[src/rtl/lsu_bridge.sv]
// lsu_bridge: turns the single-cycle core's combinational data-memory request
// into a registered valid/ready bus transaction. The core is stalled while
// the transaction is in flight, and load data comes back sign- or zero-extended.
// Misaligned or illegal accesses are refused without a bus cycle.
module lsu_bridge #(
  parameter int unsigned TIMEOUT = 0
) (
  input  logic        clk,
  input  logic        reset,
  input  logic        MemWrite,
  input  logic        MemRead,
  input  logic [2:0]  funct3,
  input  logic [31:0] ALUResult,
  input  logic [31:0] WriteData,
  output logic [31:0] ReadData,
  output logic        Stall,
  output logic        MemFault,
  output logic        bus_valid,
  input  logic        bus_ready,
  output logic        bus_we,
  output logic [31:0] bus_addr,
  output logic [31:0] bus_wdata,
  output logic [3:0]  bus_wstrb,
  input  logic [31:0] bus_rdata
);

  typedef enum logic [1:0] {IDLE, REQ, DONE} state_t;

  // The watchdog fires on the last allowed REQ cycle. A zero TIMEOUT disables it.
  localparam bit          WdEnable = (TIMEOUT > 0);
  localparam logic [31:0] WdLimit  = WdEnable ? 32'(TIMEOUT - 1) : 32'd0;

  state_t      stateReg;
  logic [1:0]  offReg;
  logic [2:0]  f3Reg;
  logic [31:0] wdCnt;
  logic        timeoutReg;

  logic        req;
  logic        bad;
  logic [3:0]  strbNext;
  logic [31:0] wdataNext;
  logic [31:0] loadData;
  logic [7:0]  laneByte [4];
  logic [7:0]  byteSel;
  logic [15:0] halfSel;

  assign req = MemWrite | MemRead;

  // Classify the access: reject reserved sizes, unsigned stores and misalignment
  always_comb begin
    bad = 1'b0;
    case (funct3)
      3'b000:  bad = 1'b0;
      3'b001:  bad = ALUResult[0];
      3'b010:  bad = (ALUResult[1:0] != 2'b00);
      3'b100:  bad = MemWrite;
      3'b101:  bad = MemWrite | ALUResult[0];
      default: bad = 1'b1;
    endcase
  end

  // Byte enables and lane-replicated store data for the current request
  always_comb begin
    strbNext  = 4'b1111;
    wdataNext = WriteData;
    case (funct3[1:0])
      2'b00: begin
        strbNext  = 4'b0001 << ALUResult[1:0];
        wdataNext = {4{WriteData[7:0]}};
      end
      2'b01: begin
        strbNext  = 4'b0011 << ALUResult[1:0];
        wdataNext = {2{WriteData[15:0]}};
      end
      default: begin
        strbNext  = 4'b1111;
        wdataNext = WriteData;
      end
    endcase
  end

  // Split the returned word into byte lanes
  for (genvar gi = 0; gi < 4; gi++) begin : gLane
    assign laneByte[gi] = bus_rdata[8*gi +: 8];
  end

  assign byteSel = laneByte[offReg];
  assign halfSel = offReg[1] ? bus_rdata[31:16] : bus_rdata[15:0];

  // Extend the selected lane using the latched access size and sign
  always_comb begin
    case (f3Reg)
      3'b000:  loadData = {{24{byteSel[7]}}, byteSel};
      3'b001:  loadData = {{16{halfSel[15]}}, halfSel};
      3'b100:  loadData = {24'd0, byteSel};
      3'b101:  loadData = {16'd0, halfSel};
      default: loadData = bus_rdata;
    endcase
  end

  assign Stall    = ((stateReg == IDLE) && req && !bad) || (stateReg == REQ);
  assign MemFault = ((stateReg == IDLE) && req && bad) ||
                    ((stateReg == DONE) && timeoutReg);

  // Transaction sequencer: accept in IDLE, hold the bus in REQ, release the core in DONE
  always_ff @(posedge clk or posedge reset) begin
    if (reset) begin
      stateReg   <= IDLE;
      bus_valid  <= 1'b0;
      bus_we     <= 1'b0;
      bus_addr   <= 32'd0;
      bus_wdata  <= 32'd0;
      bus_wstrb  <= 4'd0;
      ReadData   <= 32'd0;
      offReg     <= 2'd0;
      f3Reg      <= 3'd0;
      wdCnt      <= 32'd0;
      timeoutReg <= 1'b0;
    end else begin
      case (stateReg)
        IDLE: begin
          timeoutReg <= 1'b0;
          if (req && !bad) begin
            bus_valid <= 1'b1;
            bus_we    <= MemWrite;
            bus_addr  <= {ALUResult[31:2], 2'b00};
            bus_wdata <= wdataNext;
            bus_wstrb <= MemWrite ? strbNext : 4'b0000;
            offReg    <= ALUResult[1:0];
            f3Reg     <= funct3;
            wdCnt     <= 32'd0;
            stateReg  <= REQ;
          end
        end
        REQ: begin
          if (bus_ready) begin
            if (!bus_we) begin
              ReadData <= loadData;
            end
            bus_valid <= 1'b0;
            stateReg  <= DONE;
          end else if (WdEnable && (wdCnt == WdLimit)) begin
            bus_valid  <= 1'b0;
            ReadData   <= 32'd0;
            timeoutReg <= 1'b1;
            stateReg   <= DONE;
          end else begin
            wdCnt <= wdCnt + 32'd1;
          end
        end
        DONE: begin
          wdCnt      <= 32'd0;
          timeoutReg <= 1'b0;
          stateReg   <= IDLE;
        end
        default: stateReg <= IDLE;
      endcase
    end
  end

endmodule

[config.mk]
export PLATFORM = asap7
export DESIGN_NAME = lsu_bridge
export DESIGN_NICKNAME = d
export VERILOG_FILES = /design/src/rtl/lsu_bridge.sv
export SDC_FILE = /design/constraint.sdc
export NUM_CORES = 1
export LEC_CHECK = 0
export BUFFER_PORTS_ARGS = -buffer_cell BUFx2_ASAP7_75t_R
export CAP_MARGIN = 25
export CORE_MARGIN = 1
export CORE_UTILIZATION = 45
export CORNER = BC
export CTS_CLUSTER_DIAMETER = 50
export CTS_CLUSTER_SIZE = 25
export DETAILED_ROUTE_END_ITERATION = 10
export PLACE_DENSITY_LB_ADDON = 0.3
export SYNTH_ARGS = -nofsm -noshare
export SYNTH_HDL_FRONTEND = slang
export SYNTH_SLANG_ARGS = --single-unit
[constraint.sdc]
# times in ps, capacitances in fF
create_clock -name clk -period 540 [get_ports clk]
set_input_delay 81 -clock clk [delete_from_list [all_inputs] [get_ports clk]]
set_output_delay 81 -clock clk [all_outputs]
set_load 5 [all_outputs]
=== Word level (Yosys, flattened, before mapping) ===
Index checks and enable logic that the tools add are counted.

* Order comparisons: 1
* Eq/ne operators: 11
* Shifts and indexed selects: 2
* Mux-type cells: 15
* Bitwise operators: 4
* Reductions and logical operators: 16

{| class="wikitable"
|+ Operators by type and width
! cell !! count
|-
| $pmux 32 s4 || 1
|-
| $pmux 32 s2 || 1
|-
| $bmux 8 s2 || 1
|-
| $mux 16 || 1
|-
| $mux 8 || 2
|-
| $eq 3x3->1 const B || 4
|-
| $pmux 4 s2 || 1
|-
| $eq 3x1->1 const B || 2
|-
| $logic_not 3->1 || 2
|-
| $reduce_and 3->1 || 2
|-
| $pmux 1 s5 || 1
|-
| $eq 2x1->1 const B || 2
|-
| $logic_and 1x1->1 || 4
|-
| $logic_not 2->1 || 2
|-
| $mux 2 || 2
|-
| $mux 4 || 1
|-
| $pmux 2 s2 || 1
|-
| $reduce_and 2->1 || 2
|-
| $reduce_bool 2->1 || 2
|-
| $shl 1x2->4 const A || 1
|-
| $shl 2x2->4 const A || 1
|-
| $eq 3x2->1 const B || 1
|-
| $ge 3x3->1 const B || 1
|-
| $not 2->3 || 1
|-
| 8 further kinds || 10
|}

* Flip-flop bits (word level): 107

=== Logic depth before layout (Yosys ltp) ===
Gate-level depths: netlist of the first run.

* Depth after elaboration: 6
* Gate-level depth with buffers: 7

=== Least setup slack after synthesis of the first run ===
Ideal clock, no wire load.

* Path type: input -> output
* Start point: input port MemWrite
* End point: output port Stall
* Arrival: 198.4 ps
* Path slack: 260.6 ps
* Cell stages on the path: 5
* Cells stage by stage: AO221x1 -> AO211x2 -> BUFx3 -> BUFx2 -> OAI21x1

* Word-level cells in the longest chain between the ends: 5
* Elaborated cells between the ends (all ways): 7
* Those cells by class: 1 x mux; 2 x bitwise; 4 x reduce/logical

{| class="wikitable"
|+ RTL lines
! what !! line !! source
|-
| from (decl) || 10 || <nowiki>input logic MemWrite,</nowiki>
|-
| $or 1x1->1 || 58 || <nowiki>3'b101: bad = MemWrite | ALUResult[0];</nowiki>
|-
| $pmux 1 s5 || 53 || <nowiki>case (funct3)</nowiki>
|-
| $logic_not 1->1 || 102 || <nowiki>assign Stall = ((stateReg == IDLE) && req && !bad) || (stateReg == REQ);</nowiki>
|-
| $logic_and 1x1->1 * || 102 ||
|-
| $logic_or 1x1->1 * || 102 ||
|-
| to (decl) || 16 || <nowiki>output logic Stall,</nowiki>
|}

Mark *: on every way between the ends. The rest lies on a longest branch, timed or not.

=== Worst setup path in the final report of the first run ===
* Start point: input port funct3[0]
* End point: output port Stall

* Word-level cells in the longest chain between the ends: 5
* Elaborated cells between the ends (all ways): 9
* Those cells by class: 4 x eq/ne; 1 x mux; 4 x reduce/logical

{| class="wikitable"
|+ RTL lines
! what !! line !! source
|-
| from (decl) || 12 || <nowiki>input logic [2:0] funct3,</nowiki>
|-
| $eq 3x3->1, or another cell as far along || 53 ||
|-
| $pmux 1 s5 * || 53 ||
|-
| $logic_not 1->1 * || 102 ||
|-
| $logic_and 1x1->1 * || 102 ||
|-
| $logic_or 1x1->1 * || 102 ||
|}

Marks and branches as above.

==> impl_metrics.csv, run 1 <==
group,metric,value,unit
floorplan,placeableCoreArea,192.6,um^2
critical_path,startpoint,"funct3[0]",
logic_synthesis,syn_avg_cell_area,0.1377,um^2
power,peakVddDrop,0.003297,V
global_routing,grtUsageTotal,0.09279,
logic_synthesis,synth_compound_area_frac,0.2581,
route,drt.antenna.violating_nets,0,
route,routed-wl-m4,226,um
logic_synthesis,synth_comb_area_leader,"compound AO/OA/AOI/OAI gates",
route,wl_m2,751,um
critical_path,worstPathCellList,"BUFx2, AO221x1, AO211x2, OAI21x1, BUFx2",
timing,fin_crit,342.2,ps
critical_path,crit_path_frequent_cell,"BUFx2",
critical_path,crit_path_end_kind,"primary output",
route,routed_via_density,6.466,
cts,cts.sinks,107,
critical_path,max_stage_delay,49,ps
global_routing,overflow,0,
cells_and_area,fin_area,109.6,um^2
route,wire_per_inst,1.899,um
global_routing,grt_pass1_wl,3123,um
power,seq_power_share,0.374,
critical_path,reg2reg_from,"offReg[1]$_DFFE_PP0P_",
cts,cts_hold_buf,0,
power,netSwitchingFraction,0.4193,
job,cap_viol_max_count,0,
cts,cts-resized-gates,0,
power,p_sw,626.9,uW
critical_path,crit_family,"compound AO/OA/AOI/OAI gates",
floorplan,io_pins,208,
critical_path,cp_max_fo,31,
floorplan,row_count,51,
logic_synthesis,syn_inst,644,
cells_and_area,n_fill_cell,1089,
timing,drv_slew,0,
cells_and_area,multi_input_comb_area,38.07,um^2
route,first_pass_iters,4,
min_path,hold_path.class,"flip-flop to flip-flop",
cells_and_area,syn2layout_area_growth,23.59,%
logic_synthesis,netlist_top_cells_area,"DFFASRHQNx1, OA21x2, NAND2x1, INVx1, AND2x2",
global_routing,grt_pass1_vias,6218,
logic_synthesis,synth-seq-area-share,0.4574,
logic_synthesis,syn_area,88.68,um^2
cells_and_area,drive_gt1_frac,0.4296,
critical_path,criticalPathCategory,"input port to primary output",
floorplan,die_w,16.04,um
placement,hpwl,1450,um
cts,path_clk_slew,23,ps
logic_synthesis,yosys_warnings,1,
power,clkPwrFrac,0.106,
cts,h-tree-depth,3,
critical_path,critPathRequiredTime,459,ps
critical_path,startpoint_type,"input port",
cts,clk_latency,50,ps
timing,finalHoldViolCount,0,
power,power.leakage,0.05186,uW
logic_synthesis,post_synth_num_cell_types,33,
cts,cts_buffer_depth,2,
logic_synthesis,yosysTopAreaCell,"DFFASRHQNx1",
timing,period_share,0.6337,
logic_synthesis,ys_async_sr_fraction,1.000,
power,internal_power,868.2,uW
floorplan,die_area,257.2,um^2
floorplan,start_util,0.4604,
critical_path,cp_num_buf_inv,2,
cells_and_area,fin_nets,1031,
floorplan,die_h,16.04,um
route,drc,0,
timing,finalClockSkew,3.781,ps
timing,tightest_slew,157.8,ps
critical_path,slowest_stage,"AO211x2",
placement,gp_congestion,0.5603,
route,drt_iter0_drc,171,
cts,cts_buffers,9,
route,finalWirelength,1962,um
logic_synthesis,synth_fa_ha_area_frac,0,
cts,cts_setup_buffers,0,
power,p_comb_frac,0.521,
power,power_density,13640,nW/um^2
critical_path,arrival,261,ps
power,totalPowerFinal,1495,uW
timing,fin_setup_tns,0,ps
logic_synthesis,synth_top_flop_cell,"DFFASRHQNx1",
timing,max_freq,2922,MHz
route,wl_m3,838,um
cells_and_area,layout.area.seq,40.56,um^2
logic_synthesis,synth_simple_gate_area_frac,0.1712,
cts,cts_root_buf,"BUFx4",
logic_synthesis,synth-seq-cells,107,
placement,portBuffers,205,
min_path,hp-start,"bus_valid$_DFFE_PP0P_",
logic_synthesis,synth_commonest_cells,"INVx1, DFFASRHQNx1, NAND2x1",
placement,placed_cell_area,107.7,um^2
logic_synthesis,synth_xor_area_frac,0,
global_routing,grt_max_degree,81,
route,route.vias.total,6679,
timing,relSlewSlack,0.5068,
cells_and_area,n_antenna_cell,0,
cts,cts_tree,"done",
timing,setup_violations,0,
logic_synthesis,synth_most_common_cell,"INVx1",
logic_synthesis,synthDominantCellAreaShare,0.4574,
timing,grt_setup_unrepaired,"no",
run_status,outcome,"complete, no violations",
## placed cells by master (no fill, tap or decap), drive strengths merged, types with 16 or more instances in the layout
cell,instances
DFFASRHQN,107
BUF,220
TIEHI,107
OA31,16
NAND2,89
OA211,17
AO21,27
OA21,77
INV,141
AND2,46
## worst paths after layout
check                                                end  slack [ps]  cells after the start
worst min-delay path               bus_valid$_DFFE_PP0P_          39                      1
worst max register to register  ReadData[16]$_DFFE_PP0P_         218                      4
worst max-delay path                               Stall         198                      5
worst min register to register     bus_valid$_DFFE_PP0P_          39                      1
min in group asynchronous        bus_addr[6]$_DFFE_PP0P_          53                      2
max in group asynchronous        ReadData[5]$_DFFE_PP0P_         360                      4
## power by group through the flow
stage | sequential, uW | combinational, uW | clock, uW
2_1_floorplan | 551 | 616 | 0
3_3_place_gp | 568 | 774 | 0
3_5_place_dp | 567 | 779 | 0
4_1_cts | 559 | 781 | 162
5_1_grt | 567 | 809 | 170
6_report | 559 | 778 | 158
## kinds of logic (layout without fill, tap and decap cells)
kind of cell           count (synthesis)  count (layout)
AOI/OAI and AO/OA                    183             183
buffers and inverters                181             361
DFF                                  107             107
other                                  2             109
and+or+nand+nor                      171             171
## metrics by stage
step | worst slack [ps] | instances | utilization | hold slack, ps
final | 197.8 | 1033 | 0.5691 | 38.66
after global routing | 193.7 | 1033 | 0.5691 | 38.17
after detailed placement | 205.8 | 1017 | 0.5594 | 38.48
after global placement | 207.7 | 1017 | 0.5594 | 38.82
after floorplan | 260.6 | 751 | - | 37.16
after CTS | 205.3 | 1032 | 0.5674 | 38.98
## layer usage
metal	global-route usage	vias up	share of wire
M7	0	-	0
M6	0	0	0
M5	0.04677	0	0.074
M2	0.2259	3543	0.38
M3	0.1603	479	0.43
M4	0.02934	128	0.12
M1	-	2529	-
## state kept, by name, indices dropped and copies added, names as in the netlist
signal / cells
ReadData: 32
bus_addr: 30
bus_valid: 1
bus_wdata: 32
bus_we: 1
bus_wstrb: 4
f3Reg: 3
offReg: 2
stateReg: 2
## final cells by class
type | count | area share
sequential | 107 | 0.3701
tie | 109 | 0.04350
clock buffer | 10 | 0.009977
inverter | 136 | 0.05481
timing repair buffer | 210 | 0.1430
multi-input combinational | 354 | 0.3473
tap | 102 | 0.02714
clock inverter | 5 | 0.004124
Note: power is estimated with default switching activity, not from simulation.
==> inputs of run 2 (changes only) <==
==> constraint.sdc (replaced) <==
# times in ps, capacitances in fF
create_clock -name clk -period 300 [get_ports clk]
set_input_delay 45 -clock clk [delete_from_list [all_inputs] [get_ports clk]]
set_output_delay 45 -clock clk [all_outputs]
set_load 5 [all_outputs]
==> run 2 against run 1 <==
Compared with the run above: core utilization grew 0.48 points; routed wire length grew 0.10%; clock power grew 86%; global-route usage is essentially flat; sequential power grew 77%; critical path depth shrank 1; critical endpoint unchanged.
==> impl_metrics.csv, run 2 (same netlist as run 1, synthesis figures left out) <==
group,metric,value,unit
route,routed_via_density,6.326,
cts,cts_root_buf,"BUFx4",
timing,finalHoldViolCount,0,
power,power_density,24510,nW/um^2
cells_and_area,n_antenna_cell,0,
cts,cts-resized-gates,0,
placement,hpwl,1492,um
timing,relSlewSlack,0.6125,
job,cap_viol_max_count,0,
floorplan,placeableCoreArea,192.6,um^2
critical_path,cp_max_fo,5,
global_routing,grt_pass1_wl,3092,um
timing,fin_setup_tns,0,ps
global_routing,overflow,0,
cells_and_area,fin_nets,1041,
cells_and_area,final_common_cell,"BUFx2",
placement,gp_congestion,0.5778,
route,drt_iter0_drc,223,
critical_path,worstPathCellList,"NAND2x1, AO211x2, OAI21x1, BUFx2",
timing,period_share,0.7790,
floorplan,start_util,0.4604,
global_routing,grtUsageTotal,0.09259,
timing,setup_violations,0,
cells_and_area,multi_input_comb_area,38.07,um^2
timing,drv_slew,0,
cells_and_area,drive_gt1_frac,0.4363,
timing,finalHoldWorstSlack,5.883,ps
cts,cts_buffer_depth,2,
global_routing,grt_max_degree,65,
cts,cts_buffers,9,
cells_and_area,layout.area.seq,40.56,um^2
power,clkPwrFrac,0.109,
timing,max_freq,4279,MHz
critical_path,arrival,189,ps
cells_and_area,n_fill_cell,1113,
cells_and_area,reg_top3,"ReadData: 32 flops, bus_wdata: 32 flops, bus_addr: 30 flops",
timing,grt_setup_unrepaired,"no",
power,power.leakage,0.05275,uW
floorplan,die_h,16.04,um
placement,placed_cell_area,108.9,um^2
cells_and_area,fin_area,110.5,um^2
cts,h-tree-depth,3,
route,first_pass_iters,4,
cts,clk_latency,49,ps
route,drt.antenna.violating_nets,0,
critical_path,critPathRequiredTime,255,ps
placement,portBuffers,205,
power,seq_power_share,0.366,
cells_and_area,syn2layout_area_growth,24.65,%
cts,cts_hold_buf,0,
floorplan,die_area,257.2,um^2
critical_path,slowest_stage,"DFFASRHQNx1",
cells_and_area,layout_common_cells,"BUFx2, INVx1, DFFASRHQNx1, TIEHIx1, NAND2x1",
critical_path,startpoint_type,"flip-flop",
critical_path,crit_path_end_kind,"primary output",
cts,cts_tree,"done",
critical_path,max_stage_delay,58,ps
route,drc,0,
timing,finalClockSkew,3.229,ps
route,route.vias.total,6604,
global_routing,grt_pass1_vias,6206,
power,p_comb_frac,0.526,
cts,path_clk_slew,24,ps
cells_and_area,instances_no_fill,1044,
floorplan,die_w,16.04,um
power,peakVddDrop,0.004894,V
route,finalWirelength,1964,um
power,p_sw,1128,uW
timing,fin_crit,233.7,ps
placement,pre_cts_ws,71.74,ps
cts,cts.sinks,107,
run_status,outcome,"complete, no violations",
critical_path,criticalPathCategory,"flip-flop to primary output",
placement,dp_cells,1028,
floorplan,row_count,51,
timing,setup_slack,66.30,ps
floorplan,io_pins,208,
route,wire_per_inst,1.881,um
timing,tightest_slew,124.0,ps
power,internal_power,1581,uW
cts,cts_setup_buffers,0,
power,netSwitchingFraction,0.4164,
min_path,hold_path.class,"input port to flip-flop",
run 2: cell type report:
cell class	count	area share
Clock buffer	11	0.01108
Clock inverter	5	0.003957
Inverter	136	0.05435
Multi-Input combinational cell	354	0.3444
Sequential cell	107	0.3670
Tap cell	102	0.02691
Tie cell	109	0.04313
Timing Repair Buffer	220	0.1492
run 2: worst paths after layout:
check	start	end	slack, ps	cells after the start
worst max-delay path	stateReg[0]$_DFFE_PP0P_	Stall	66	4
worst min-delay path	ALUResult[20]	bus_addr[20]$_DFFE_PP0P_	6	2
worst max register to register	offReg[1]$_DFFE_PP0P_	ReadData[31]$_DFFE_PP0P_	70	5
worst min register to register	bus_valid$_DFFE_PP0P_	bus_valid$_DFFE_PP0P_	40	1
max in group asynchronous	reset	bus_wdata[10]$_DFFE_PP0P_	208	3
min in group asynchronous	reset	ReadData[31]$_DFFE_PP0P_	17	2
run 2: critical path, delay by kind of cell (launching register included):
kind | cells | cell delay (ps)
buf+inv | 1 | 21
compound gates | 2 | 40
simple gates | 1 | 19
flops | 1 | 58
run 2: metal layers:
layer	up-vias	GRT usage	wire length (um)
M7	-	0	0
M6	0	0	0
M4	127	0.03523	206
M1	2550	-	-
M5	0	0.04379	139
M3	443	0.1646	863
M2	3484	0.2168	755
run 2: through the flow:
| step | utilization | total power (uW) |
|---|---|---|
| 2_1_floorplan | - | 2100 |
| 3_5_place_dp | 0.5653 | 2435 |
| 4_1_cts | 0.5739 | 2725 |
| 3_3_place_gp | 0.5653 | 2429 |
| 6_report | 0.5739 | 2709 |
| 5_1_grt | 0.5739 | 2799 |
run 2: power by group through the flow:
stage | Clock, uW | Combinational (uW) | Sequential [uW]
2_1_floorplan | 0 | 1110 | 991
3_3_place_gp | 0 | 1420 | 1010
3_5_place_dp | 0 | 1430 | 1010
4_1_cts | 301 | 1430 | 993
5_1_grt | 314 | 1480 | 1010
6_report | 294 | 1420 | 990
==> inputs of run 3 (changes only) <==
==> constraint.sdc (replaced) <==
# times in ps, capacitances in fF
create_clock -name clk -period 190 [get_ports clk]
set_input_delay 28.5 -clock clk [delete_from_list [all_inputs] [get_ports clk]]
set_output_delay 28.5 -clock clk [all_outputs]
set_load 5 [all_outputs]
==> run 3 against run 2 <==
Compared with the run above: the run now ends with negative setup slack unresolved; routed wire length increased by 10%; largest power group unchanged; critical path type unchanged; cell area increased by 9.1%; clock power increased by 59%; via count increased by 10%; first-iteration DRC count decreased by 4.9%; setup slack got worse by 80 ps; combinational power increased by 70%; final cell count increased by 10%; highest routed layer unchanged; power increased by 64%; sequential power increased by 58%; core utilization increased by 5.2 points.
==> impl_metrics.csv, run 3 (same netlist as run 1, synthesis figures left out) <==
group,metric,value,unit
run_status,outcome,"finished, violations left",
run_status,violations,"negative setup slack",
floorplan,die_w,16.04,um
critical_path,criticalPathCategory,"flip-flop to primary output",
cells_and_area,multi_input_comb_area,38.21,um^2
cells_and_area,post-route-util,0.6261,
min_path,hold_depth,4,
route,routed_via_density,6.311,
placement,pre_cts_ws,-16.61,ps
floorplan,io_pins,208,
critical_path,crit_path_end_kind,"primary output",
route,drt.antenna.violating_nets,0,
global_routing,grtUsageTotal,0.09698,
placement,gp_congestion,0.5724,
timing,finalHoldViolCount,0,
timing,period_share,1.072,
min_path,hp-start,"WriteData[27]",
timing,drv_slew,0,
route,drt_iter0_drc,212,
cells_and_area,layout.area.seq,40.56,um^2
power,power_density,36740,nW/um^2
route,top_layer_used,"M5",
critical_path,reg2regPathDepth,8,
timing,grt_setup_unrepaired,"yes",
cells_and_area,syn2layout_area_growth,35.97,%
floorplan,start_util,0.4604,
timing,fin_crit,203.6,ps
timing,relSlewSlack,0.7549,
global_routing,grt_max_degree,61,
cts,cts_root_buf,"BUFx4",
global_routing,grt_pass1_vias,6521,
route,wl_m2,796,um
critical_path,critPathRequiredTime,162,ps
critical_path,arrival,175,ps
critical_path,startpoint_type,"flip-flop",
min_path,hold_path.class,"input port to flip-flop",
global_routing,overflow,0,
cells_and_area,layout_common_cells,"BUFx2, INVx1, DFFASRHQNx1, TIEHIx1, NAND2x1",
job,cap_viol_max_count,0,
critical_path,r2r_slack,-4,ps
timing,max_freq,4912,MHz
cells_and_area,final_common_cell,"BUFx2",
power,power.leakage,0.06246,uW
cells_and_area,reg_top3,"ReadData: 32 flops, bus_wdata: 32 flops, bus_addr: 30 flops",
timing,finalClockSkew,4.247,ps
route,finalWirelength,2168,um
cts,cts_buffer_depth,2,
global_routing,grt_pass1_wl,3261,um
cells_and_area,fin_nets,1149,
route,drc,0,
route,wl_m3,978,um
placement,hpwl,1557,um
cts,cts_buffers,9,
route,wire_per_inst,1.882,um
critical_path,cp_max_fo,2,
floorplan,die_area,257.2,um^2
cts,path_clk_slew,25,ps
cells_and_area,instances_no_fill,1152,
floorplan,die_h,16.04,um
cells_and_area,n_antenna_cell,0,
route,routed-wl-m4,248,um
cts,h-tree-depth,3,
floorplan,placeableCoreArea,192.6,um^2
placement,dp_cells,1050,
min_path,worst_hold_path.endpoint,"bus_wdata[27]$_DFFE_PP0P_",
cts,cts.sinks,107,
critical_path,rr_endpoint,"bus_addr[20]$_DFFE_PP0P_",
placement,portBuffers,205,
cells_and_area,drive_gt1_frac,0.4990,
cts,cts_tree,"done",
floorplan,row_count,51,
cts,clk_latency,50,ps
timing,fin_setup_tns,-46.05,ps
cells_and_area,n_fill_cell,1056,
power,peakVddDrop,0.009358,V
timing,setup_slack,-13.59,ps
route,first_pass_iters,4,
critical_path,reg2reg_from,"stateReg[0]$_DFFE_PP0P_",
route,route.vias.total,7270,
timing,tightest_slew,78.44,ps
power,totalPowerFinal,4430,uW
timing,setup_violations,14,
-- run 3: cell count changes in the layout (fill, tap and decap cells not counted), moves of 2 or more --
| cell | delta |
|---|---|
| BUFx16f | +2 |
| BUFx3 | +27 |
| BUFx2 | +68 |
| INVx5 | +3 |
| INVx4 | -3 |
| BUFx6f | +10 |
-- run 3: repair_timing --
action,CTS,global route
gates resized for setup,3,14
hold buffers,55,14
pin swaps,2,7
setup endpoints to repair,2,40
gates cloned,0,5
endpoints found under the hold margin,58,14
setup buffers,4,8
-- run 3: routing by layer --
layer | vias up | track usage
M3 | 572 | 0.1753
M7 | - | 0
M5 | 0 | 0.04709
M1 | 2766 | -
M6 | 0 | 0
M4 | 141 | 0.03085
M2 | 3791 | 0.2277
-- run 3: power breakdown --
part           internal [uW]  total [uW]  switching, uW
clock                    169         466            297
sequential              1330        1560            230
combinational           1100        2410           1300
-- run 3: layout make-up --
type,count,share of cell area
sequential,107,0.3364
tap,102,0.02467
timing repair buffer,328,0.2189
clock inverter,4,0.003386
inverter,136,0.04994
tie,109,0.03954
clock buffer,12,0.01028
multi-input combinational,354,0.3169
-- run 3: critical path, stage by stage, from the launching register on --
cell         delay (ps)
DFFASRHQNx1          47
NAND2x1              17
AO211x2              22
BUFx6f               13
OAI21x1               7
BUFx3                17
-- run 3: through the flow --
stage | hold WS (ps) | cell area (um^2)
finish | 2.936 | 120.6
global route | 0.1629 | 120.6
CTS | 0.09002 | 117.6
detailed placement | 39.72 | 111.6
global placement | 38.29 | 111.6
floorplan | 31.45 | 93.37
-- run 3: how the worst max path moves through the flow --
stage | from | to | slack (ps)
finish | stateReg[1]$_DFFE_PP0P_ | Stall | -14
global route | stateReg[1]$_DFFE_PP0P_ | Stall | -22
CTS | stateReg[0]$_DFFE_PP0P_ | Stall | -18
detailed placement | funct3[1] | bus_wdata[30]$_DFFE_PP0P_ | -17
global placement | funct3[1] | bus_wdata[29]$_DFFE_PP0P_ | -15
floorplan | stateReg[1]$_DFFE_PP0P_ | Stall | 3
